The PDK used here is ASAP7 with modified .lib files: the timing, capacitance and power values were changed, while the .lef, .gds and wire RC files are unchanged. All results below are for the modified .lib, and differ from what the original PDK gives.

[config.mk]
export PLATFORM = asap7
export DESIGN_NAME = matrix_xof_sched
export DESIGN_NICKNAME = d
export VERILOG_FILES = /design/src/rtl/matrix_xof_sched.sv
export SDC_FILE = /design/constraint.sdc
export NUM_CORES = 1
export LEC_CHECK = 0
export BC_NLDM_LIB_FILES = /design/modified/asap7sc7p5t_AO_RVT_FF_nldm_211120.lib /design/modified/asap7sc7p5t_INVBUF_RVT_FF_nldm_220122.lib /design/modified/asap7sc7p5t_OA_RVT_FF_nldm_211120.lib /design/modified/asap7sc7p5t_SIMPLE_RVT_FF_nldm_211120.lib /design/modified/asap7sc7p5t_SEQ_RVT_FF_nldm_220123.lib
export BUFFER_PORTS_ARGS = -buffer_cell BUFx2_ASAP7_75t_R
export CORE_MARGIN = 2
export CORE_UTILIZATION = 30
export CORNER = BC
export CTS_CLUSTER_SIZE = 10
export DETAILED_ROUTE_END_ITERATION = 6
export HOLD_SLACK_MARGIN = 3.0
export SKIP_LAST_GASP = 1
export SYNTH_ARGS = -nofsm -noshare
export SYNTH_HDL_FRONTEND = slang
export SYNTH_SLANG_ARGS = --single-unit
[constraint.sdc]
# times in ps, capacitances in fF
create_clock -name clk -period 300 [get_ports clk]
set_input_delay 60 -clock clk [delete_from_list [all_inputs] [get_ports clk]]
set_output_delay 60 -clock clk [all_outputs]
set_load 1 [all_outputs]
[src/rtl/matrix_xof_sched.sv]
// ----------------------------------------------------------------------------
// matrix_xof_sched
//
// Walks the K x K public matrix in row-major order and, for each entry (i,j),
// drives one shake128 instance through a reset / absorb-squeeze / hold cycle.
// The absorbed message is rho || b0 || b1, where (b0,b1) = (j,i) normally and
// (i,j) when transpose is set. The consumer reads the squeezed bytes directly
// from shake128's output_string while out_valid is high.
//
// Optional feature (macro XOF_TIMEOUT_EN): bounds the RUN phase to TIMEOUT
// cycles. On expiry err is set (sticky) and the scheduler returns to IDLE
// without a done pulse. Without the macro RUN waits indefinitely, err = 0.
//
// Ports
//   clk, rst          single clock, synchronous active-high reset
//   start             begin a K*K job (sampled only in IDLE)
//   rho[255:0]        seed, captured with start
//   transpose         index ordering select, captured with start
//   xof_rst           reset to shake128 (high in IDLE, LOAD, FIN)
//   xof_enable        enable to shake128 (high in RUN)
//   xof_in[271:0]     absorbed message
//   xof_domain[3:0]   constant 4'b1111
//   xof_output_len    constant OUT_LEN
//   xof_done          shake128 done flag
//   out_valid         entry (out_i,out_j) is available on output_string
//   out_ready         consumer has taken the current entry
//   out_i, out_j      indices of the entry in flight
//   busy              high in any state except IDLE
//   done              one-cycle pulse after the last entry was consumed
//   err               sticky timeout flag
//   dbg_state[2:0]    current FSM state (IDLE=0 LOAD=1 RUN=2 HOLD=3 FIN=4)
//
// Handshake: an entry transfers on the rising edge where out_valid and
// out_ready are both 1. out_valid, out_i, out_j and xof_in do not change
// while out_valid is high and out_ready is low.
// ----------------------------------------------------------------------------
module matrix_xof_sched #(
    parameter int          K       = 3,
    parameter logic [13:0] OUT_LEN = 14'd5376,
    parameter int          TIMEOUT = 1023
) (
    input  logic         clk,
    input  logic         rst,
    input  logic         start,
    input  logic [255:0] rho,
    input  logic         transpose,
    output logic         xof_rst,
    output logic         xof_enable,
    output logic [271:0] xof_in,
    output logic [3:0]   xof_domain,
    output logic [13:0]  xof_output_len,
    input  logic         xof_done,
    output logic         out_valid,
    input  logic         out_ready,
    output logic [1:0]   out_i,
    output logic [1:0]   out_j,
    output logic         busy,
    output logic         done,
    output logic         err,
    output logic [2:0]   dbg_state
);

    localparam logic [2:0] IDLE = 3'd0;
    localparam logic [2:0] LOAD = 3'd1;
    localparam logic [2:0] RUN  = 3'd2;
    localparam logic [2:0] HOLD = 3'd3;
    localparam logic [2:0] FIN  = 3'd4;

    localparam logic [1:0] KM1 = 2'(K - 1);

    logic [2:0]   state_q, state_d;
    logic [1:0]   i_q, i_d;
    logic [1:0]   j_q, j_d;
    logic [255:0] rho_q, rho_d;
    logic         tr_q, tr_d;

`ifdef XOF_TIMEOUT_EN
    localparam int CW = $clog2(TIMEOUT + 1);
    logic [CW-1:0] cnt_q, cnt_d;
    logic          err_q, err_d;
`else
    // TIMEOUT only matters when the timeout feature is built in.
    logic unused_timeout;
    assign unused_timeout = ^32'(TIMEOUT);
`endif

    always_comb begin
        state_d = state_q;
        i_d     = i_q;
        j_d     = j_q;
        rho_d   = rho_q;
        tr_d    = tr_q;
`ifdef XOF_TIMEOUT_EN
        cnt_d   = cnt_q;
        err_d   = err_q;
`endif
        case (state_q)
            IDLE: begin
                if (start) begin
                    rho_d   = rho;
                    tr_d    = transpose;
                    i_d     = 2'd0;
                    j_d     = 2'd0;
                    state_d = LOAD;
`ifdef XOF_TIMEOUT_EN
                    err_d   = 1'b0;
`endif
                end
            end
            LOAD: begin
                // xof_done is deliberately not looked at here: a stale flag
                // from the previous entry must not short-circuit RUN.
                state_d = RUN;
`ifdef XOF_TIMEOUT_EN
                cnt_d   = '0;
`endif
            end
            RUN: begin
                if (xof_done) begin
                    state_d = HOLD;
                end
`ifdef XOF_TIMEOUT_EN
                // cnt_q counts completed RUN cycles; this is the TIMEOUT-th.
                else if (cnt_q == CW'(TIMEOUT - 1)) begin
                    err_d   = 1'b1;
                    state_d = IDLE;
                end else begin
                    cnt_d = cnt_q + 1'b1;
                end
`endif
            end
            HOLD: begin
                if (out_ready) begin
                    if (i_q == KM1 && j_q == KM1) begin
                        state_d = FIN;
                    end else begin
                        if (j_q == KM1) begin
                            j_d = 2'd0;
                            i_d = i_q + 2'd1;
                        end else begin
                            j_d = j_q + 2'd1;
                        end
                        state_d = LOAD;
                    end
                end
            end
            FIN: begin
                state_d = IDLE;
            end
            default: begin
                state_d = IDLE;
            end
        endcase
    end

    always_ff @(posedge clk) begin
        if (rst) begin
            state_q <= IDLE;
            i_q     <= 2'd0;
            j_q     <= 2'd0;
            rho_q   <= '0;
            tr_q    <= 1'b0;
`ifdef XOF_TIMEOUT_EN
            cnt_q   <= '0;
            err_q   <= 1'b0;
`endif
        end else begin
            state_q <= state_d;
            i_q     <= i_d;
            j_q     <= j_d;
            rho_q   <= rho_d;
            tr_q    <= tr_d;
`ifdef XOF_TIMEOUT_EN
            cnt_q   <= cnt_d;
            err_q   <= err_d;
`endif
        end
    end

    // shake128 is kept in reset whenever it is not computing or holding a
    // result, so an idle or finished scheduler never leaves it running.
    assign xof_rst        = (state_q == IDLE) || (state_q == LOAD) || (state_q == FIN);
    assign xof_enable     = (state_q == RUN);
    assign xof_in         = tr_q ? {6'd0, j_q, 6'd0, i_q, rho_q}
                                 : {6'd0, i_q, 6'd0, j_q, rho_q};
    assign xof_domain     = 4'b1111;
    assign xof_output_len = OUT_LEN;
    assign out_valid      = (state_q == HOLD);
    assign out_i          = i_q;
    assign out_j          = j_q;
    assign busy           = (state_q != IDLE);
    assign done           = (state_q == FIN);
    assign dbg_state      = state_q;
`ifdef XOF_TIMEOUT_EN
    assign err            = err_q;
`else
    assign err            = 1'b0;
`endif

endmodule

[asap7_excerpts/config.mk]
# From asap7/config.mk (excerpt)
# A value set with ?= is a default, which the design's own settings replace.
export DONT_USE_CELLS          = *x1p*_ASAP7* *xp*_ASAP7*
export DONT_USE_CELLS          += SDF* ICG*
export MIN_ROUTING_LAYER       ?= M2
export MIN_CLK_ROUTING_LAYER   ?= M4
export MAX_ROUTING_LAYER       ?= M7
[asap7_excerpts/tech.lef]
# From asap7/lef/asap7_tech_1x_201209.lef (excerpt)
LAYER M2
  TYPE ROUTING ;
  DIRECTION HORIZONTAL ;
  WIDTH 0.018 ;
  PITCH 0.045 0.036 ;
END M2
LAYER M3
  TYPE ROUTING ;
  DIRECTION VERTICAL ;
  PITCH 0.036 ;
  WIDTH 0.018 ;
END M3
LAYER M4
  TYPE ROUTING ;
  DIRECTION HORIZONTAL ;
  PITCH 0.048 ;
  WIDTH 0.024 ;
END M4
LAYER M5
  TYPE ROUTING ;
  DIRECTION VERTICAL ;
  PITCH 0.048 ;
  WIDTH 0.024 ;
END M5
LAYER M6
  TYPE ROUTING ;
  DIRECTION HORIZONTAL ;
  PITCH 0.064 ;
  WIDTH 0.032 ;
END M6
LAYER M7
  TYPE ROUTING ;
  DIRECTION VERTICAL ;
  PITCH 0.064 ;
  WIDTH 0.032 ;
  TYPE ROUTING ;
  DIRECTION VERTICAL ;
END M7
# From asap7/lef/asap7sc7p5t_28_R_1x_220121a.lef (excerpt)
SITE asap7sc7p5t
  CLASS CORE ;
  SIZE 0.054 BY 0.270 ;
END asap7sc7p5t
[asap7_excerpts/setRC.tcl]
# From asap7/setRC.tcl (excerpt)
# Resistance in kohm and capacitance in fF, per um of wire. Final timing uses extracted values instead.
set_layer_rc -layer M2 -resistance 4.62311E-02 -capacitance 1.84542E-01
set_layer_rc -layer M3 -resistance 3.63251E-02 -capacitance 1.53955E-01
set_layer_rc -layer M4 -resistance 2.03083E-02 -capacitance 1.89434E-01
set_layer_rc -layer M5 -resistance 1.93005E-02 -capacitance 1.71593E-01
set_layer_rc -layer M6 -resistance 1.18619E-02 -capacitance 1.76146E-01
set_layer_rc -layer M7 -resistance 1.25311E-02 -capacitance 1.47030E-01
set_wire_rc -signal -resistance 3.23151E-02 -capacitance 1.73323E-01
set_wire_rc -clock -resistance 5.13971E-02 -capacitance 1.44549E-01
[asap7_excerpts/modified/cells.lib]
/* modified .lib: these are not the original PDK's values */
/* An excerpt, not the whole library; the values are the modified ones that the flow read. Cells:
   for some kinds of gate, the type with the most total area after synthesis of the first run. Some
   cells of the worst setup path after synthesis of the first run are included. Some of that path's
   arcs have their delay table, with only the index points near the path's slews and loads. Further
   tables are examples, with their first few index points only. Units and nominal conditions, the
   same in each file, are given once. Everything else is left out. */
/* /design/modified/asap7sc7p5t_AO_RVT_FF_nldm_211120.lib (modified) */
library (asap7sc7p5t_AO_RVT_FF_nldm_211120) {
  delay_model : table_lookup;
  capacitive_load_unit (1,ff);
  leakage_power_unit : "1pW";
  time_unit : "1ps";
  voltage_unit : "1V";
  input_threshold_pct_fall : 50;
  input_threshold_pct_rise : 50;
  nom_voltage : 0.77;
  output_threshold_pct_fall : 50;
  output_threshold_pct_rise : 50;
  slew_lower_threshold_pct_fall : 10;
  slew_lower_threshold_pct_rise : 10;
  slew_upper_threshold_pct_fall : 90;
  slew_upper_threshold_pct_rise : 90;
  lu_table_template (delay_template_7x7_x1) {
    variable_1 : input_net_transition;
    variable_2 : total_output_net_capacitance;
  }
  cell (AO21x1_ASAP7_75t_R) {
    area : 0.08748;
    leakage_power () {
      value : 65.6121;
    }
    pin (Y) {
      direction : output;
      function : "(A1 * A2) + (B)";
      timing () {
        related_pin : "A1";
        timing_sense : positive_unate;
        timing_type : combinational;
        cell_rise (delay_template_7x7_x1) {
          index_1 ("5, 10");
          index_2 ("0.72, 1.44, 2.88");
          values ( \
            "16.6124, 19.6771, 25.1663", \
            "17.7953, 20.8649, 26.3469" \
          );
        }
      }
    }
    pin (A1) {
      direction : input;
      capacitance : 0.440206;
      rise_capacitance : 0.440206;
      fall_capacitance : 0.434234;
    }
    pin (A2) {
      direction : input;
      capacitance : 0.450263;
      rise_capacitance : 0.450263;
      fall_capacitance : 0.450141;
    }
    pin (B) {
      direction : input;
      capacitance : 0.450469;
      rise_capacitance : 0.445041;
      fall_capacitance : 0.450469;
    }
  }
}
/* /design/modified/asap7sc7p5t_INVBUF_RVT_FF_nldm_220122.lib (modified) */
library (asap7sc7p5t_INVBUF_RVT_FF_nldm_211120) {
  lu_table_template (delay_template_7x7_x1) {
    variable_1 : input_net_transition;
    variable_2 : total_output_net_capacitance;
  }
  cell (BUFx3_ASAP7_75t_R) {
    area : 0.08748;
    leakage_power () {
      value : 131.77;
    }
    pin (Y) {
      direction : output;
      function : "A";
      timing () {
        related_pin : "A";
        timing_sense : positive_unate;
        timing_type : combinational;
        cell_rise (delay_template_7x7_x1) {
          index_1 ("5, 10, 20");
          index_2 ("1.44, 2.88, 5.76, 11.52");
          values ( \
            "21.4583, 24.5508, 29.9117, 39.7439", \
            "24.2864, 27.3386, 32.6791, 42.4973", \
            "29.2772, 32.3658, 37.7296, 47.4682" \
          );
        }
      }
    }
    pin (A) {
      direction : input;
      capacitance : 0.5132;
      rise_capacitance : 0.513091;
      fall_capacitance : 0.5132;
    }
  }
  cell (BUFx6f_ASAP7_75t_R) {
    area : 0.1458;
    pin (Y) {
      direction : output;
      function : "A";
      timing () {
        related_pin : "A";
        timing_sense : positive_unate;
        timing_type : combinational;
        cell_rise (delay_template_7x7_x1) {
          index_1 ("10, 20, 40");
          index_2 ("2.88, 5.76");
          values ( \
            "23.5971, 26.7238", \
            "28.2872, 31.4502", \
            "34.7127, 37.9642" \
          );
        }
      }
    }
    pin (A) {
      direction : input;
      capacitance : 0.986538;
      rise_capacitance : 0.986538;
      fall_capacitance : 0.983919;
    }
  }
  cell (INVx1_ASAP7_75t_R) {
    area : 0.04374;
    leakage_power () {
      value : 47.2935;
    }
    pin (Y) {
      direction : output;
      function : "!A";
      timing () {
        related_pin : "A";
        timing_sense : negative_unate;
        timing_type : combinational;
        cell_rise (delay_template_7x7_x1) {
          index_1 ("5, 10, 20");
          index_2 ("0.72, 1.44, 2.88");
          values ( \
            "5.14806, 7.10554, 10.9386", \
            "6.61307, 8.77241, 12.5882", \
            "8.68634, 11.5546, 16.0743" \
          );
        }
      }
    }
    pin (A) {
      direction : input;
      capacitance : 0.471764;
      rise_capacitance : 0.471738;
      fall_capacitance : 0.471764;
    }
  }
}
/* /design/modified/asap7sc7p5t_OA_RVT_FF_nldm_211120.lib (modified) */
library (asap7sc7p5t_OA_RVT_FF_nldm_211120) {
  lu_table_template (delay_template_7x7_x1) {
    variable_1 : input_net_transition;
    variable_2 : total_output_net_capacitance;
  }
  power_lut_template (power_template_7x7_x1) {
    variable_1 : input_transition_time;
    variable_2 : total_output_net_capacitance;
  }
  cell (OA211x2_ASAP7_75t_R) {
    area : 0.11664;
    leakage_power () {
      value : 177.989;
    }
    pin (Y) {
      direction : output;
      function : "(A1 * B * C) + (A2 * B * C)";
      timing () {
        related_pin : "A2";
        timing_sense : positive_unate;
        timing_type : combinational;
        cell_rise (delay_template_7x7_x1) {
          index_1 ("10, 20, 40");
          index_2 ("1.44, 2.88");
          values ( \
            "24.1355, 27.5684", \
            "27.5344, 30.944", \
            "32.5343, 36.03" \
          );
        }
      }
      internal_power () {
        related_pin : "C";
        when : "(!A1 * A2 * B)";
        rise_power (power_template_7x7_x1) {
          index_1 ("5, 10");
          index_2 ("1.44, 2.88");
          values ( \
            "0.232196, 0.238266", \
            "0.230043, 0.235908" \
          );
        }
      }
    }
    pin (A1) {
      direction : input;
      capacitance : 0.470814;
      rise_capacitance : 0.466876;
      fall_capacitance : 0.470814;
    }
    pin (A2) {
      direction : input;
      capacitance : 0.496265;
      rise_capacitance : 0.495958;
      fall_capacitance : 0.496265;
    }
    pin (B) {
      direction : input;
      capacitance : 0.380205;
      rise_capacitance : 0.380205;
      fall_capacitance : 0.374353;
    }
    pin (C) {
      direction : input;
      capacitance : 0.389117;
      rise_capacitance : 0.389117;
      fall_capacitance : 0.382054;
    }
  }
}
/* /design/modified/asap7sc7p5t_SIMPLE_RVT_FF_nldm_211120.lib (modified) */
library (asap7sc7p5t_SIMPLE_RVT_FF_nldm_250407) {
  lu_table_template (delay_template_7x7) {
    variable_1 : input_net_transition;
    variable_2 : total_output_net_capacitance;
  }
  power_lut_template (power_template_7x7) {
    variable_1 : input_transition_time;
    variable_2 : total_output_net_capacitance;
  }
  cell (AND2x2_ASAP7_75t_R) {
    area : 0.08748;
    pin (Y) {
      direction : output;
      function : "(A * B)";
      timing () {
        related_pin : "A";
        timing_sense : positive_unate;
        timing_type : combinational;
        cell_rise (delay_template_7x7) {
          index_1 ("5, 10, 20");
          index_2 ("1.44, 2.88, 5.76");
          values ( \
            "17.885, 20.9474, 26.2301", \
            "19.0787, 22.1382, 27.414", \
            "21.2092, 24.285, 29.5763" \
          );
        }
      }
    }
    pin (A) {
      direction : input;
      capacitance : 0.384558;
      rise_capacitance : 0.384558;
      fall_capacitance : 0.37688;
    }
    pin (B) {
      direction : input;
      capacitance : 0.392367;
      rise_capacitance : 0.391775;
      fall_capacitance : 0.392367;
    }
  }
  cell (AND3x1_ASAP7_75t_R) {
    area : 0.08748;
    cell_leakage_power : 89.6304;
    leakage_power () {
      value : 89.6304;
    }
    pin (Y) {
      direction : output;
      function : "(A * B * C)";
      timing () {
        related_pin : "C";
        timing_sense : positive_unate;
        timing_type : combinational;
        cell_rise (delay_template_7x7) {
          index_1 ("5, 10");
          index_2 ("0.72, 1.44");
          values ( \
            "20.904, 24.0821", \
            "21.7209, 24.8932" \
          );
        }
      }
    }
    pin (A) {
      direction : input;
      capacitance : 0.444259;
      rise_capacitance : 0.443647;
      fall_capacitance : 0.444259;
    }
    pin (B) {
      direction : input;
      capacitance : 0.416464;
      rise_capacitance : 0.416464;
      fall_capacitance : 0.408868;
    }
    pin (C) {
      direction : input;
      capacitance : 0.438884;
      rise_capacitance : 0.438884;
      fall_capacitance : 0.430765;
    }
  }
  cell (NAND2x1_ASAP7_75t_R) {
    area : 0.08748;
    cell_leakage_power : 81.7855;
    leakage_power () {
      value : 81.7855;
    }
    pin (Y) {
      direction : output;
      function : "(!A) + (!B)";
      timing () {
        related_pin : "A";
        timing_sense : negative_unate;
        timing_type : combinational;
        cell_rise (delay_template_7x7) {
          index_1 ("5, 10");
          index_2 ("0.72, 1.44, 2.88");
          values ( \
            "11.2447, 14.1479, 19.7915", \
            "13.6213, 16.5419, 22.2239" \
          );
        }
      }
    }
    pin (A) {
      direction : input;
      capacitance : 1.03582;
      rise_capacitance : 1.03582;
      fall_capacitance : 1.0035;
    }
    pin (B) {
      direction : input;
      capacitance : 1.03733;
      rise_capacitance : 1.03578;
      fall_capacitance : 1.03733;
    }
  }
  cell (NOR2x1_ASAP7_75t_R) {
    area : 0.08748;
    cell_leakage_power : 40.3682;
    leakage_power () {
      value : 40.3682;
    }
    pin (Y) {
      direction : output;
      function : "(!A * !B)";
      timing () {
        related_pin : "A";
        timing_sense : negative_unate;
        timing_type : combinational;
        cell_rise (delay_template_7x7) {
          index_1 ("5, 10");
          index_2 ("0.72, 1.44, 2.88");
          values ( \
            "11.2577, 14.392, 20.5223", \
            "13.2798, 16.5141, 22.6751" \
          );
        }
      }
    }
    pin (A) {
      direction : input;
      capacitance : 0.71903;
      rise_capacitance : 0.694815;
      fall_capacitance : 0.71903;
    }
    pin (B) {
      direction : input;
      capacitance : 0.728765;
      rise_capacitance : 0.728765;
      fall_capacitance : 0.727472;
    }
  }
  cell (OR2x2_ASAP7_75t_R) {
    area : 0.08748;
    cell_leakage_power : 151.655;
    leakage_power () {
      value : 151.655;
    }
    pin (Y) {
      direction : output;
      function : "(A) + (B)";
      timing () {
        related_pin : "A";
        timing_sense : positive_unate;
        timing_type : combinational;
        cell_rise (delay_template_7x7) {
          index_1 ("5, 10, 20");
          index_2 ("1.44, 2.88");
          values ( \
            "15.9977, 18.6357", \
            "17.7457, 20.3768", \
            "21.0402, 23.6712" \
          );
        }
      }
      internal_power () {
        related_pin : "B";
        rise_power (power_template_7x7) {
          index_1 ("5, 10, 20");
          index_2 ("1.44, 2.88");
          values ( \
            "0.720408, 0.755776", \
            "0.699696, 0.733264", \
            "0.672913, 0.695468" \
          );
        }
      }
    }
    pin (A) {
      direction : input;
      capacitance : 0.459295;
      rise_capacitance : 0.449209;
      fall_capacitance : 0.459295;
    }
    pin (B) {
      direction : input;
      capacitance : 0.457634;
      rise_capacitance : 0.457634;
      fall_capacitance : 0.457177;
    }
  }
  cell (TIEHIx1_ASAP7_75t_R) {
    area : 0.04374;
    cell_leakage_power : 0.752416;
    leakage_power () {
      value : 0.752416;
    }
    pin (H) {
      direction : output;
      function : "1";
    }
  }
  cell (XNOR2x1_ASAP7_75t_R) {
    area : 0.17496;
    cell_leakage_power : 210.876;
    leakage_power () {
      value : 210.876;
    }
    pin (Y) {
      direction : output;
      function : "(A * B) + (!A * !B)";
      timing () {
        related_pin : "A";
        timing_sense : non_unate;
        timing_type : combinational;
        cell_rise (delay_template_7x7) {
          index_1 ("5, 10");
          index_2 ("0.72, 1.44, 2.88");
          values ( \
            "13.3441, 16.9097, 23.7614", \
            "16.1668, 19.6652, 26.5113" \
          );
        }
      }
    }
    pin (A) {
      direction : input;
      capacitance : 1.68122;
      rise_capacitance : 1.63658;
      fall_capacitance : 1.68122;
    }
    pin (B) {
      direction : input;
      capacitance : 1.69924;
      rise_capacitance : 1.68495;
      fall_capacitance : 1.69924;
    }
  }
}
/* /design/modified/asap7sc7p5t_SEQ_RVT_FF_nldm_220123.lib (modified) */
library (asap7sc7p5t_SEQ_RVT_FF_nldm_220123) {
  lu_table_template (delay_template_7x7) {
    variable_1 : input_net_transition;
    variable_2 : total_output_net_capacitance;
  }
  power_lut_template (passive_power_template_7x1) {
    variable_1 : input_transition_time;
  }
  cell (DFFHQNx1_ASAP7_75t_R) {
    area : 0.2916;
    leakage_power () {
      value : 137.135;
    }
    pin (QN) {
      direction : output;
      function : "IQN";
      timing () {
        related_pin : "CLK";
        timing_sense : non_unate;
        timing_type : rising_edge;
        cell_rise (delay_template_7x7) {
          index_1 ("5, 10, 20");
          index_2 ("0.72, 1.44, 2.88");
          values ( \
            "36.4553, 40.0531, 45.9355", \
            "38.154, 41.7088, 47.598", \
            "40.923, 44.523, 50.4044" \
          );
        }
      }
    }
    pin (CLK) {
      direction : input;
      capacitance : 0.464589;
      rise_capacitance : 0.46053;
      fall_capacitance : 0.464589;
      internal_power () {
        when : "(!D * !QN)";
        fall_power (passive_power_template_7x1) {
          index_1 ("5, 10, 20");
          values ( \
            "0.948919, 0.94126, 0.934443" \
          );
        }
      }
    }
    pin (D) {
      direction : input;
      capacitance : 0.553001;
      rise_capacitance : 0.553001;
      fall_capacitance : 0.551138;
    }
    ff (IQN,IQNN) {
      clocked_on : "CLK";
      next_state : "!D";
    }
  }
}
(results with the modified .lib)
# Word level (Yosys, flattened, before mapping)
# Cells that the tools add are included.
# word_totals
output_inout_bits	303
ff_bits	264
word_cells	43
input_bits	262
# op_classes
add_sub_neg	2
reduce_logical	10
muxes	15
eq_ne	11
# op_table
op	n
$mux W266	1
$mux W2	7
$mux W3	4
$pmux W3 S4	1
$pmux W2 S2	2
$eq A3 B2 Y1 const B	2
$ne A2 B1 Y1 const B	3
$reduce_and A5 Y1	1
$add A2 B1 Y2 const B	2
$eq A2 B2 Y1 const B	2
$ne A2 B2 Y1 const B	2
$reduce_and A4 Y1	1
$eq A3 B1 Y1 const B	1
$eq A3 B3 Y1 const B	1
$logic_not A3 Y1	1
$reduce_and A3 Y1	1
$reduce_bool A3 Y1	1
$logic_or A1 B1 Y1	2
$reduce_and A2 Y1	1
$reduce_bool A2 Y1	1
$logic_and A1 B1 Y1	1

# Longest topological paths before layout
# Gate-level depths: netlist of the first run.
# logic_depth
depth_word	5
mapped_depth	8

# Worst setup path before layout of the first run
# Ideal clock, no wire load.
# synth_timing
path_type	reg-to-reg
start	register state_q[1] (netlist: dbg_state[1])
end	register rho_q[139]
setup_ps	16.5
t_arrival_ps	255.2
setup_slack_ps	28.3
t_required_ps	283.5
period_less_slack_ps	271.7
stages_incl_launch_ff	9
path_cell_list	DFFHQNx1 -> BUFx6f -> AND2x2 -> AND3x1 -> BUFx3 -> BUFx6f -> BUFx2 -> OA211x2 -> BUFx3
# synth_between
elab_chain_len	2
# synth_lines
element	line_no	rtl
from (decl)	71	logic [2:0] state_q, state_d;
from (signal assigned)	168	state_q <= state_d;
$logic_not A3 Y1	97	case (state_q)
$reduce_and A2 Y1 (no line)	-	
to (signal assigned)	171	rho_q <= rho_d;
to (decl)	74	logic [255:0] rho_q, rho_d;
# Every way passes these cells.
# A chain may end at the register's enable or synchronous reset.

# Final worst setup path of the first run
# layout_timing
start	register state_q[1] (netlist: dbg_state[1])
end	output out_valid
# layout_between
elab_chain_len	1
# layout_lines
element	line_no	rtl
$eq A3 B2 Y1	188	assign out_valid = (state_q == HOLD);
to (decl)	53	output logic out_valid,
# Every way passes these cells.

# Use of the excerpt's cells after synthesis of the first run
# synth_cells_by_type
cell_type	n	total_area_um2
DFFHQNx1	264	76.982
OA211x2	257	29.976
OR2x2	256	22.395
BUFx3	240	20.995
INVx1	266	11.635
BUFx6f	15	2.187
NAND2x1	7	0.612
AND3x1	6	0.525
NOR2x1	5	0.437
AO21x1	3	0.262
AND2x2	2	0.175
XNOR2x1	1	0.175
TIEHIx1	1	0.044
types not in the excerpt (14)	149	12.364
all cells	1472	178.765

# Worst setup path after synthesis of the first run, arc by arc
# Ideal clock, no wire load.
# synth_path_start
path_type	reg-to-reg
launch_clock_arrival_ps	0.0
# synth_path_arcs
cell_type	arc	edge_in_out	input_transition_ps	load_fF	cell_delay_ps
DFFHQNx1	CLK -> QN	rise -> rise	0.0	0.99	36.1
BUFx6f	A -> Y	rise -> rise	15.5	5.14	28.7
AND2x2	A -> Y	rise -> rise	16.1	0.88	19.2
AND3x1	C -> Y	rise -> rise	8.5	0.51	20.6
BUFx3	A -> Y	rise -> rise	10.1	4.06	29.6
BUFx6f	A -> Y	rise -> rise	21.1	5.04	31.0
BUFx2	A -> Y	rise -> rise	16.3	4.96	39.5
OA211x2	A2 -> Y	rise -> rise	32.9	0.51	28.5
BUFx3	A -> Y	rise -> rise	9.3	0.55	22.0
# synth_path_end
t_arrival_ps	255.2
t_required_ps	283.5
setup_slack_ps	28.3

(results with the modified .lib)
==> flow_summary_export.csv, run 1 <==
group,metric,value,unit
die,core-area,585,um^2
clock_tree,clk_pin_slew_worst_paths,17,ps
sta,hold_viol,0,
clock_tree,cts.path.max_buffers,3,
worst_setup_path,startpoint_type,"register",
placed_design,place_hpwl,3900,um
clock_tree,root_buffer,"BUFx8",
finish,stdcell_count,2458,
global_route,grtUsageTotal,7.49,%
logic_synthesis,syn_area_per_cell,0.121,um^2
logic_synthesis,yosysWarnings,1,
sta,finalSetupTns,-321,ps
placed_design,place_ws,18.3,ps
sta,maxSlewViolCount,0,
logic_synthesis,ys_top_cells_by_count,"INVx1, DFFHQNx1, OA211x2",
logic_synthesis,yosys_most_used_dff,"DFFHQNx1",
die,rows,89,
finish,nets,2542,
sta,setup_viol,18,
flow_run,max_cap_viol_count,0,
drt,vias,15100,
worst_setup_path,worst_ep_required_time,240,ps
worst_setup_path,worstPathArrival,271,ps
finish,nFillCells,2551,
pwr,ir_worst_vdd,4.66,mV
sta,post-route-period-util,110,%
sta,clock.fmax,3020,MHz
finish,area_growth,40.3,%
logic_synthesis,syn_inst,1472,
logic_synthesis,yosysTopAreaCellShare,43.1,%
clock_tree,clock_latency,137,ps
drt,ant_nets,0,
logic_synthesis,ys_types,27,
drt,post-route-drc-count,0,
pwr,switching_share,19.8,%
pwr,switching_power,0.882,mW
placed_design,placed_cells,1874,
pwr,clkPwrFrac,31.3,%
die,fp.dieW,28.4,um
clock_tree,numCtsBuffers,30,
pwr,power.leakage,192,nW
drt,drt-initial-drc-count,342,
pwr,p_per_area,17800,nW/um^2
placed_design,port_buffers,533,
sta,fin_ws,-31.1,ps
sta,max-slew-margin-rel,73.9,%
pwr,p_seq_share,45.1,%
finish,multi_input_area,57.3,um^2
die,io_pins,565,
logic_synthesis,synth_top_area_cell,"DFFHQNx1",
outcome,outcome,"finished, violations left",
global_route,overflow,0,
logic_synthesis,synth_seq_area_share,43.1,%
drt,wl_per_cell,2.27,um
logic_synthesis,ys_async_sr_fraction,0,%
finish,drive_gt1_share,74.5,%
die,start_util,30.5,%
logic_synthesis,ys_ff_latch,264,
sta,finalHoldWorstSlack,6.93,ps
sta,worst_pin_slew,83.6,ps
pwr,p_comb_share,23.6,%
clock_tree,clock-sinks,264,
worst_setup_path,cp-end-kind,"primary output",
drt,vias_per_cell,6.16,
finish,antenna_cells,0,
global_route,grt_pass1_wl,7710,um
placed_design,place.gp.congestion,0.574,
clock_tree,cts_tree,"built",
die,fp.dieH,28.4,um
finish,postLayoutCoreUtil,42.8,%
sta,final.min_clock_period,331,ps
global_route,grt_max_degree,39,
worst_setup_path,crit_fanout,6,
logic_synthesis,syn_area,179,um^2
pwr,p_int,3.58,mW
logic_synthesis,yosysMostFrequentCell,"INVx1",
sta,clock_skew,8.60,ps
worst_setup_path,rrSetupSlack,-7,ps
die,die_area,807,um^2
clock_tree,htreeDepth,1,
outcome,violations,"negative setup slack",
global_route,grt_pass1_vias,13800,
min_path,hold_class,"in2reg",
logic_synthesis,synthTopCellsByArea,"DFFHQNx1, OA211x2, OR2x2",
finish,seq_area,77.0,um^2
drt,routed_wl,5580,um
drt,dr.pass1.iters,5,
worst_setup_path,path_class,"reg2out",
sta,rsz0062_at_grt,"yes",
-- cells by family (layout without fill, tap and decap cells) --
| group | count (synthesis) | count (layout) | share of synthesized area (%) |
|---|---|---|---|
| AO/OA/AOI/OAI | 269 | 269 | 17.5 |
| AND/OR/NAND/NOR | 287 | 288 | 14.3 |
| XOR/XNOR | 1 | 1 | 0.0979 |
| flip-flops | 264 | 264 | 43.1 |
| buffers and inverters | 649 | 1427 | 25.0 |
| other | 2 | 31 | 0.0489 |
-- placed cells by master (no fill, tap or decap), types with 2 or more instances in the layout --
master,synthesis,routed
DFFHQNx1,264,263
NAND2x1,7,6
INVx2,0,4
OA21x2,6,6
BUFx16f,0,28
OR2x2,256,256
INVx1,266,257
TIELOx1,1,24
INVx4,0,2
AO21x1,3,3
OA211x2,257,257
BUFx3,240,30
AND3x1,6,5
BUFx2,114,1046
AND4x1,4,4
NAND2x2,1,2
BUFx6f,15,37
AND3x4,1,2
BUFx12f,0,14
BUFx8,0,3
INVx3,0,3
OR3x1,2,2
TIEHIx1,1,7
NOR2x1,5,4
-- sequential cells by signal (all words and copies together) (netlist names) --
| signal | count |
|---|---|
| out_j | 2 |
| rho_q | 256 |
| dbg_state | 3 |
| tr_q | 1 |
| out_i | 2 |
-- critical path: stages, from the launching register on --
cell and delay [ps]:
DFFHQNx1 43, BUFx6f 35, NOR2x2 15, AND2x4 20, BUFx4f 23
-- layer usage --
metal	wire [um]	GRT usage [%]
M2	1800	14.1
M4	795	4.59
M7	0	0
M5	493	4.04
M6	0	0
M3	2490	14.3
-- power groups by stage --
stage / Combinational [mW] / Clock [mW] / Sequential [mW]
global placement: 0.846 / 0 / 2.07
detailed placement: 0.850 / 0 / 2.07
global route: 1.10 / 1.47 / 2.02
floorplan: 0.752 / 0 / 2.07
CTS: 0.971 / 1.42 / 2.01
finish: 1.05 / 1.40 / 2.01
-- final timing paths --
path | from | to | cells past startpoint
setup / recovery | dbg_state[1]$_SDFFE_PP0P_ | out_valid | 4
hold / removal | rst | dbg_state[1]$_SDFFE_PP0P_ | 4
setup reg to reg | dbg_state[0]$_SDFFE_PP0P_ | rho_q[244]$_SDFFE_PP0P_ | 8
hold reg to reg | rho_q[38]$_SDFFE_PP0P_ | rho_q[38]$_SDFFE_PP0P_ | 2
-- per-stage QoR --
stage	area, um^2	power (mW)
2_1_floorplan	180	2.82
3_3_place_gp	197	2.92
3_5_place_dp	197	2.92
4_1_cts	237	4.40
5_1_grt	251	4.58
6_report	251	4.46
-- layout make-up --
| type | count | share of cell area [%] |
|---|---|---|
| repair buffers | 1129 | 35.2 |
| flip-flops and latches | 264 | 30.7 |
| multi-input cells | 558 | 22.9 |
| inverters | 266 | 4.73 |
| clock buffers | 31 | 3.79 |
| well taps | 178 | 2.07 |
| tie cells | 31 | 0.541 |
| clock inverters | 1 | 0.128 |
-- repair_timing --
action / in CTS / in global routing
setup buffers: 12 / 6
cloned: 1 / 9
endpoints found under the hold margin: 264 / 69
endpoints found under the setup margin: 16 / 100
resized for setup: 39 / 44
hold buffers: 386 / 138
pin swaps: 3 / 4
Note: power is estimated with default switching activity, not from simulation.
==> inputs of run 2 (changes only) <==
- BUFFER_PORTS_ARGS: -buffer_cell BUFx2_ASAP7_75t_R -> -buffer_cell BUFx3_ASAP7_75t_R
- clock period: 300 -> 280 ps (I/O delays scaled with it)
(results with the modified .lib)
==> flow_summary_export.csv, run 2 (synthesized netlist as in run 1, its figures left out) <==
group,metric,value,unit
outcome,outcome,"finished, violations left",
outcome,violations,"negative setup slack",
worst_setup_path,cp_cell_sequence,"BUFx6f, NOR2x2, AND2x4, BUFx6f",
finish,largest_reg_flops,256,
worst_setup_path,path_delay_family,"buffers and inverters",
die,fp.dieH,28.4,um
pwr,switching_share,19.7,%
drt,m4_length,761,um
die,die_area,807,um^2
sta,hold_viol,0,
sta,post-route-period-util,118,%
drt,wl_m3,2580,um
sta,final.min_clock_period,329,ps
worst_setup_path,path_class,"reg2out",
die,io_pins,565,
die,core-area,585,um^2
pwr,clkPwrFrac,30.4,%
drt,routed_wl,5780,um
worst_setup_path,reg2reg_from,"dbg_state[1]$_SDFFE_PP0P_",
pwr,p_int,3.96,mW
worst_setup_path,cp.depth,4,
placed_design,place_hpwl,3960,um
finish,nets,2564,
placed_design,place.gp.congestion,0.578,
finish,nFillCells,2575,
placed_design,port_buffers,533,
pwr,power.leakage,210,nW
finish,mostFrequentLayoutCells,"BUFx3, BUFx2, DFFHQNx1, OA211x2, OR2x2",
clock_tree,cts.path.max_buffers,3,
worst_setup_path,r2r-end,"rho_q[91]$_SDFFE_PP0P_",
drt,ant_nets,0,
drt,dr.pass1.iters,4,
flow_run,max_cap_viol_count,0,
sta,setup_viol,265,
clock_tree,clock_latency,133,ps
finish,multi_input_area,57.4,um^2
finish,final_common_cell,"BUFx3",
pwr,ir_worst_vdd,4.79,mV
clock_tree,root_buffer,"BUFx8",
pwr,switching_power,0.971,mW
sta,clock_skew,9.47,ps
finish,postLayoutCoreUtil,45.0,%
worst_setup_path,critPathBufInv,2,
worst_setup_path,cp-end-kind,"primary output",
drt,vias,15300,
drt,drt-initial-drc-count,291,
pwr,p_comb_share,25.9,%
pwr,p_seq_share,43.7,%
die,fp.dieW,28.4,um
global_route,grt_max_degree,53,
finish,seq_area,77.0,um^2
finish,top_register,"rho_q",
global_route,grtUsageTotal,7.63,%
pwr,total_power,4.93,mW
drt,top_layer,"M5",
clock_tree,clock-sinks,264,
finish,area_growth,47.3,%
clock_tree,numCtsBuffers,30,
sta,clock.fmax,3040,MHz
drt,vias_per_cell,6.17,
drt,wl_per_cell,2.33,um
sta,max-slew-margin-rel,75.6,%
global_route,grt_pass1_vias,14000,
clock_tree,clk_pin_slew_worst_paths,18,ps
sta,fin_ws,-49.2,ps
sta,worst_pin_slew,78.2,ps
worst_setup_path,worst_ep_required_time,224,ps
worst_setup_path,worstPathArrival,273,ps
worst_setup_path,cp-startpoint,"dbg_state[0]$_SDFFE_PP0P_",
finish,drive_gt1_share,75.0,%
pwr,p_per_area,18700,nW/um^2
worst_setup_path,max_stage_delay,45,ps
worst_setup_path,startpoint_type,"register",
worst_setup_path,setup.worst_path.end,"out_valid",
drt,post-route-drc-count,0,
die,start_util,30.5,%
min_path,hold_class,"in2reg",
global_route,overflow,0,
sta,rsz0062_at_grt,"yes",
worst_setup_path,crit_top_cell,"BUFx6f",
min_path,hp-start,"rho[13]",
worst_setup_path,rrSetupSlack,-39,ps
worst_setup_path,critPathSlowestCell,"DFFHQNx1",
clock_tree,cts_tree,"built",
clock_tree,htreeDepth,1,
worst_setup_path,crit_fanout,7,
global_route,grt_pass1_wl,7850,um
sta,maxSlewViolCount,0,
drt,wl_m2,1940,um
worst_setup_path,r2r_cells,9,
finish,antenna_cells,0,
die,rows,89,
## run 2: final cells by class
class                   count  area share (%)
well taps                 178            1.97
repair buffers           1151            38.2
tie cells                  31           0.515
multi-input cells         558            21.8
inverters                 266            4.53
clock buffers              31            3.61
clock inverters             1           0.122
flip-flops and latches    264            29.2
## run 2: worst min-delay path by stage
stage,cells past startpoint,endpoint
3_5_place_dp,2,rho_q[148]$_SDFFE_PP0P_
2_1_floorplan,1,out_i[1]$_SDFFE_PP0P_
3_3_place_gp,2,rho_q[144]$_SDFFE_PP0P_
4_1_cts,3,rho_q[231]$_SDFFE_PP0P_
5_1_grt,5,rho_q[34]$_SDFFE_PP0P_
6_report,5,rho_q[13]$_SDFFE_PP0P_
## run 2: routing by layer
layer,global-route usage [%],up-vias
M1,-,5940
M2,14.7,7832
M3,14.3,1139
M4,4.62,391
M5,4.07,0
M6,0,0
M7,0,-
## run 2: repair_timing
action                                 4_1_cts  5_1_grt
setup buffers                               14       13
pin swaps                                    5        3
hold buffers                               384      141
gates resized for setup                     48       74
cloned                                       1       24
setup endpoints to repair                   25      272
endpoints found under the hold margin      264       71
## run 2: power groups by stage
stage          clock [mW]  combinational (mW)  sequential, mW
5_1_grt              1.58                1.33            2.16
3_3_place_gp            0               0.998            2.22
6_report             1.50                1.28            2.16
3_5_place_dp            0                1.00            2.22
4_1_cts              1.53                1.14            2.16
2_1_floorplan           0               0.805            2.21
## run 2: through the flow
step,instance area (um^2),setup WS (ps),hold slack [ps],setup TNS (ps),cells
floorplan,180,8.32,51.3,0,1501
global placement,204,18.1,55.9,0,1871
detailed placement,204,15.5,55.9,0,1871
CTS,245,-54.4,-37.3,-1236,2302
global route,263,-63.9,5.14,-9069,2480
finish,263,-49.2,15.1,-5603,2480
## run 2: worst min-delay path, cell delays in order
cell and delay (ps):
BUFx2 19, BUFx3 22, BUFx2 24, OR2x2 18
OA211x2 27
==> inputs of run 3 (changes only) <==
- CORE_MARGIN: 2 -> 1.2
(results with the modified .lib)
==> flow_summary_export.csv, run 3 (synthesized netlist as in run 1, its figures left out) <==
group,metric,value,unit
worst_setup_path,cp_cell_sequence,"BUFx6f, NOR2x2, AND2x2, BUFx3",
sta,max-slew-margin-rel,58.9,%
worst_setup_path,cp-end-kind,"primary output",
sta,setup_viol,272,
pwr,power.leakage,213,nW
pwr,total_power,4.96,mW
sta,post-route-period-util,118,%
finish,nets,2577,
finish,top_register,"rho_q",
placed_design,placed_cells,1872,
finish,drive_gt1_share,75.9,%
die,die_area,719,um^2
die,core-area,585,um^2
worst_setup_path,worstPathArrival,275,ps
global_route,overflow,0,
clock_tree,cts_tree,"built",
clock_tree,numCtsBuffers,30,
sta,hold_viol,0,
global_route,grt_pass1_vias,13900,
drt,vias,15100,
die,io_pins,565,
finish,seq_area,77.0,um^2
worst_setup_path,startpoint_type,"register",
finish,final_common_cell,"BUFx3",
pwr,ir_worst_vdd,5.06,mV
drt,post-route-drc-count,0,
pwr,p_per_area,18600,nW/um^2
finish,multi_input_area,57.5,um^2
global_route,grtUsageTotal,7.89,%
global_route,grt_max_degree,48,
drt,ant_nets,0,
finish,area_growth,48.9,%
finish,mostFrequentLayoutCells,"BUFx3, BUFx2, DFFHQNx1, OA211x2, OR2x2",
placed_design,place.gp.congestion,0.583,
clock_tree,clock_latency,138,ps
sta,maxSlewViolCount,0,
drt,routed_wl,5340,um
placed_design,place_ws,13.5,ps
finish,largest_reg_flops,256,
die,rows,89,
die,fp.dieH,26.8,um
clock_tree,clock-sinks,264,
worst_setup_path,path_class,"reg2out",
sta,fin_ws,-50.5,ps
sta,final.min_clock_period,331,ps
finish,stdcell_count,2493,
drt,wl_per_cell,2.14,um
worst_setup_path,critPathSlowestCell,"DFFHQNx1",
placed_design,place_hpwl,3510,um
clock_tree,clk_pin_slew_worst_paths,17,ps
global_route,grt_pass1_wl,7420,um
clock_tree,htreeDepth,1,
drt,vias_per_cell,6.05,
sta,clock.fmax,3030,MHz
placed_design,place_area,204,um^2
flow_run,max_cap_viol_count,0,
finish,nFillCells,2557,
sta,clock_skew,11.7,ps
finish,antenna_cells,0,
sta,worst_pin_slew,132,ps
worst_setup_path,worst_ep_required_time,224,ps
clock_tree,cts.path.max_buffers,3,
sta,rsz0062_at_grt,"yes",
min_path,hold_class,"in2reg",
outcome,violations,"negative setup slack",
placed_design,port_buffers,533,
die,start_util,30.5,%
die,fp.dieW,26.8,um
worst_setup_path,crit_fanout,6,
outcome,outcome,"finished, violations left",
worst_setup_path,max_stage_delay,44,ps
drt,drt-initial-drc-count,210,
clock_tree,root_buffer,"BUFx8",
finish,stdcell_area,266,um^2
drt,dr.pass1.iters,4,
## run 3: cell count changes in the layout (fill, tap and decap cells not counted), moves of 2 or more
cell / delta
INVx4: +2
INVx2: +14
BUFx12f: +6
BUFx3: +2
BUFx6f: +7
INVx1: -15
BUFx4f: -2
## run 3: path summary, 6_finish.rpt
check	endpoint	depth (start not counted)	start	slack, ps
setup / recovery	out_valid	4	dbg_state[1]$_SDFFE_PP0P_	-51
hold / removal	dbg_state[0]$_SDFFE_PP0P_	5	start	13
setup reg to reg	rho_q[131]$_SDFFE_PP0P_	6	dbg_state[2]$_SDFFE_PP0P_	-30
hold reg to reg	rho_q[187]$_SDFFE_PP0P_	2	rho_q[187]$_SDFFE_PP0P_	57
## run 3: critical path, delay by kind of cell, from the launching register on
family        cells  cell delay [ps]
simple gates      2               39
flops             1               44
buf+inv           2               58
## run 3: final cells by class
class	count	share of cell area, %
Timing Repair Buffer	1163	38.7
Sequential cell	264	28.9
Multi-Input combinational cell	559	21.6
Inverter	266	4.58
Clock buffer	31	3.57
Tap cell	178	1.95
Tie cell	31	0.509
Clock inverter	1	0.120
## run 3: power breakdown
part | total, mW | switching [mW] | leakage [nW] | internal (mW)
sequential | 2.16 | 0.0356 | 38.7 | 2.12
combinational | 1.31 | 0.423 | 164 | 0.884
clock | 1.50 | 0.509 | 9.82 | 0.987
## run 3: repair_timing
| action | in CTS | in global routing |
|---|---|---|
| pin swaps | 4 | 3 |
| hold buffers | 385 | 139 |
| setup endpoints to repair | 17 | 167 |
| gates resized for setup | 41 | 150 |
| gates cloned | 0 | 29 |
| setup buffers | 15 | 21 |
| endpoints found under the hold margin | 264 | 70 |
## run 3: stage by stage
| stage | hold slack, ps | util [%] | setup TNS [ps] |
|---|---|---|---|
| global placement | 55.9 | 34.8 | 0 |
| detailed placement | 55.9 | 34.8 | 0 |
| CTS | -35.6 | 41.7 | -605 |
| floorplan | 51.3 | - | 0 |
| global route | 5.49 | 45.5 | -8225 |
| finish | 13.4 | 45.5 | -4668 |
## run 3: routing by layer
layer / global-route usage [%] / vias up / routed length [um]
M7: 0 / - / 0
M6: 0 / 0 / 0
M5: 3.73 / 0 / 377
M4: 4.39 / 375 / 632
M3: 15.1 / 1005 / 2460
M2: 15.6 / 7734 / 1870
M1: - / 5967 / -
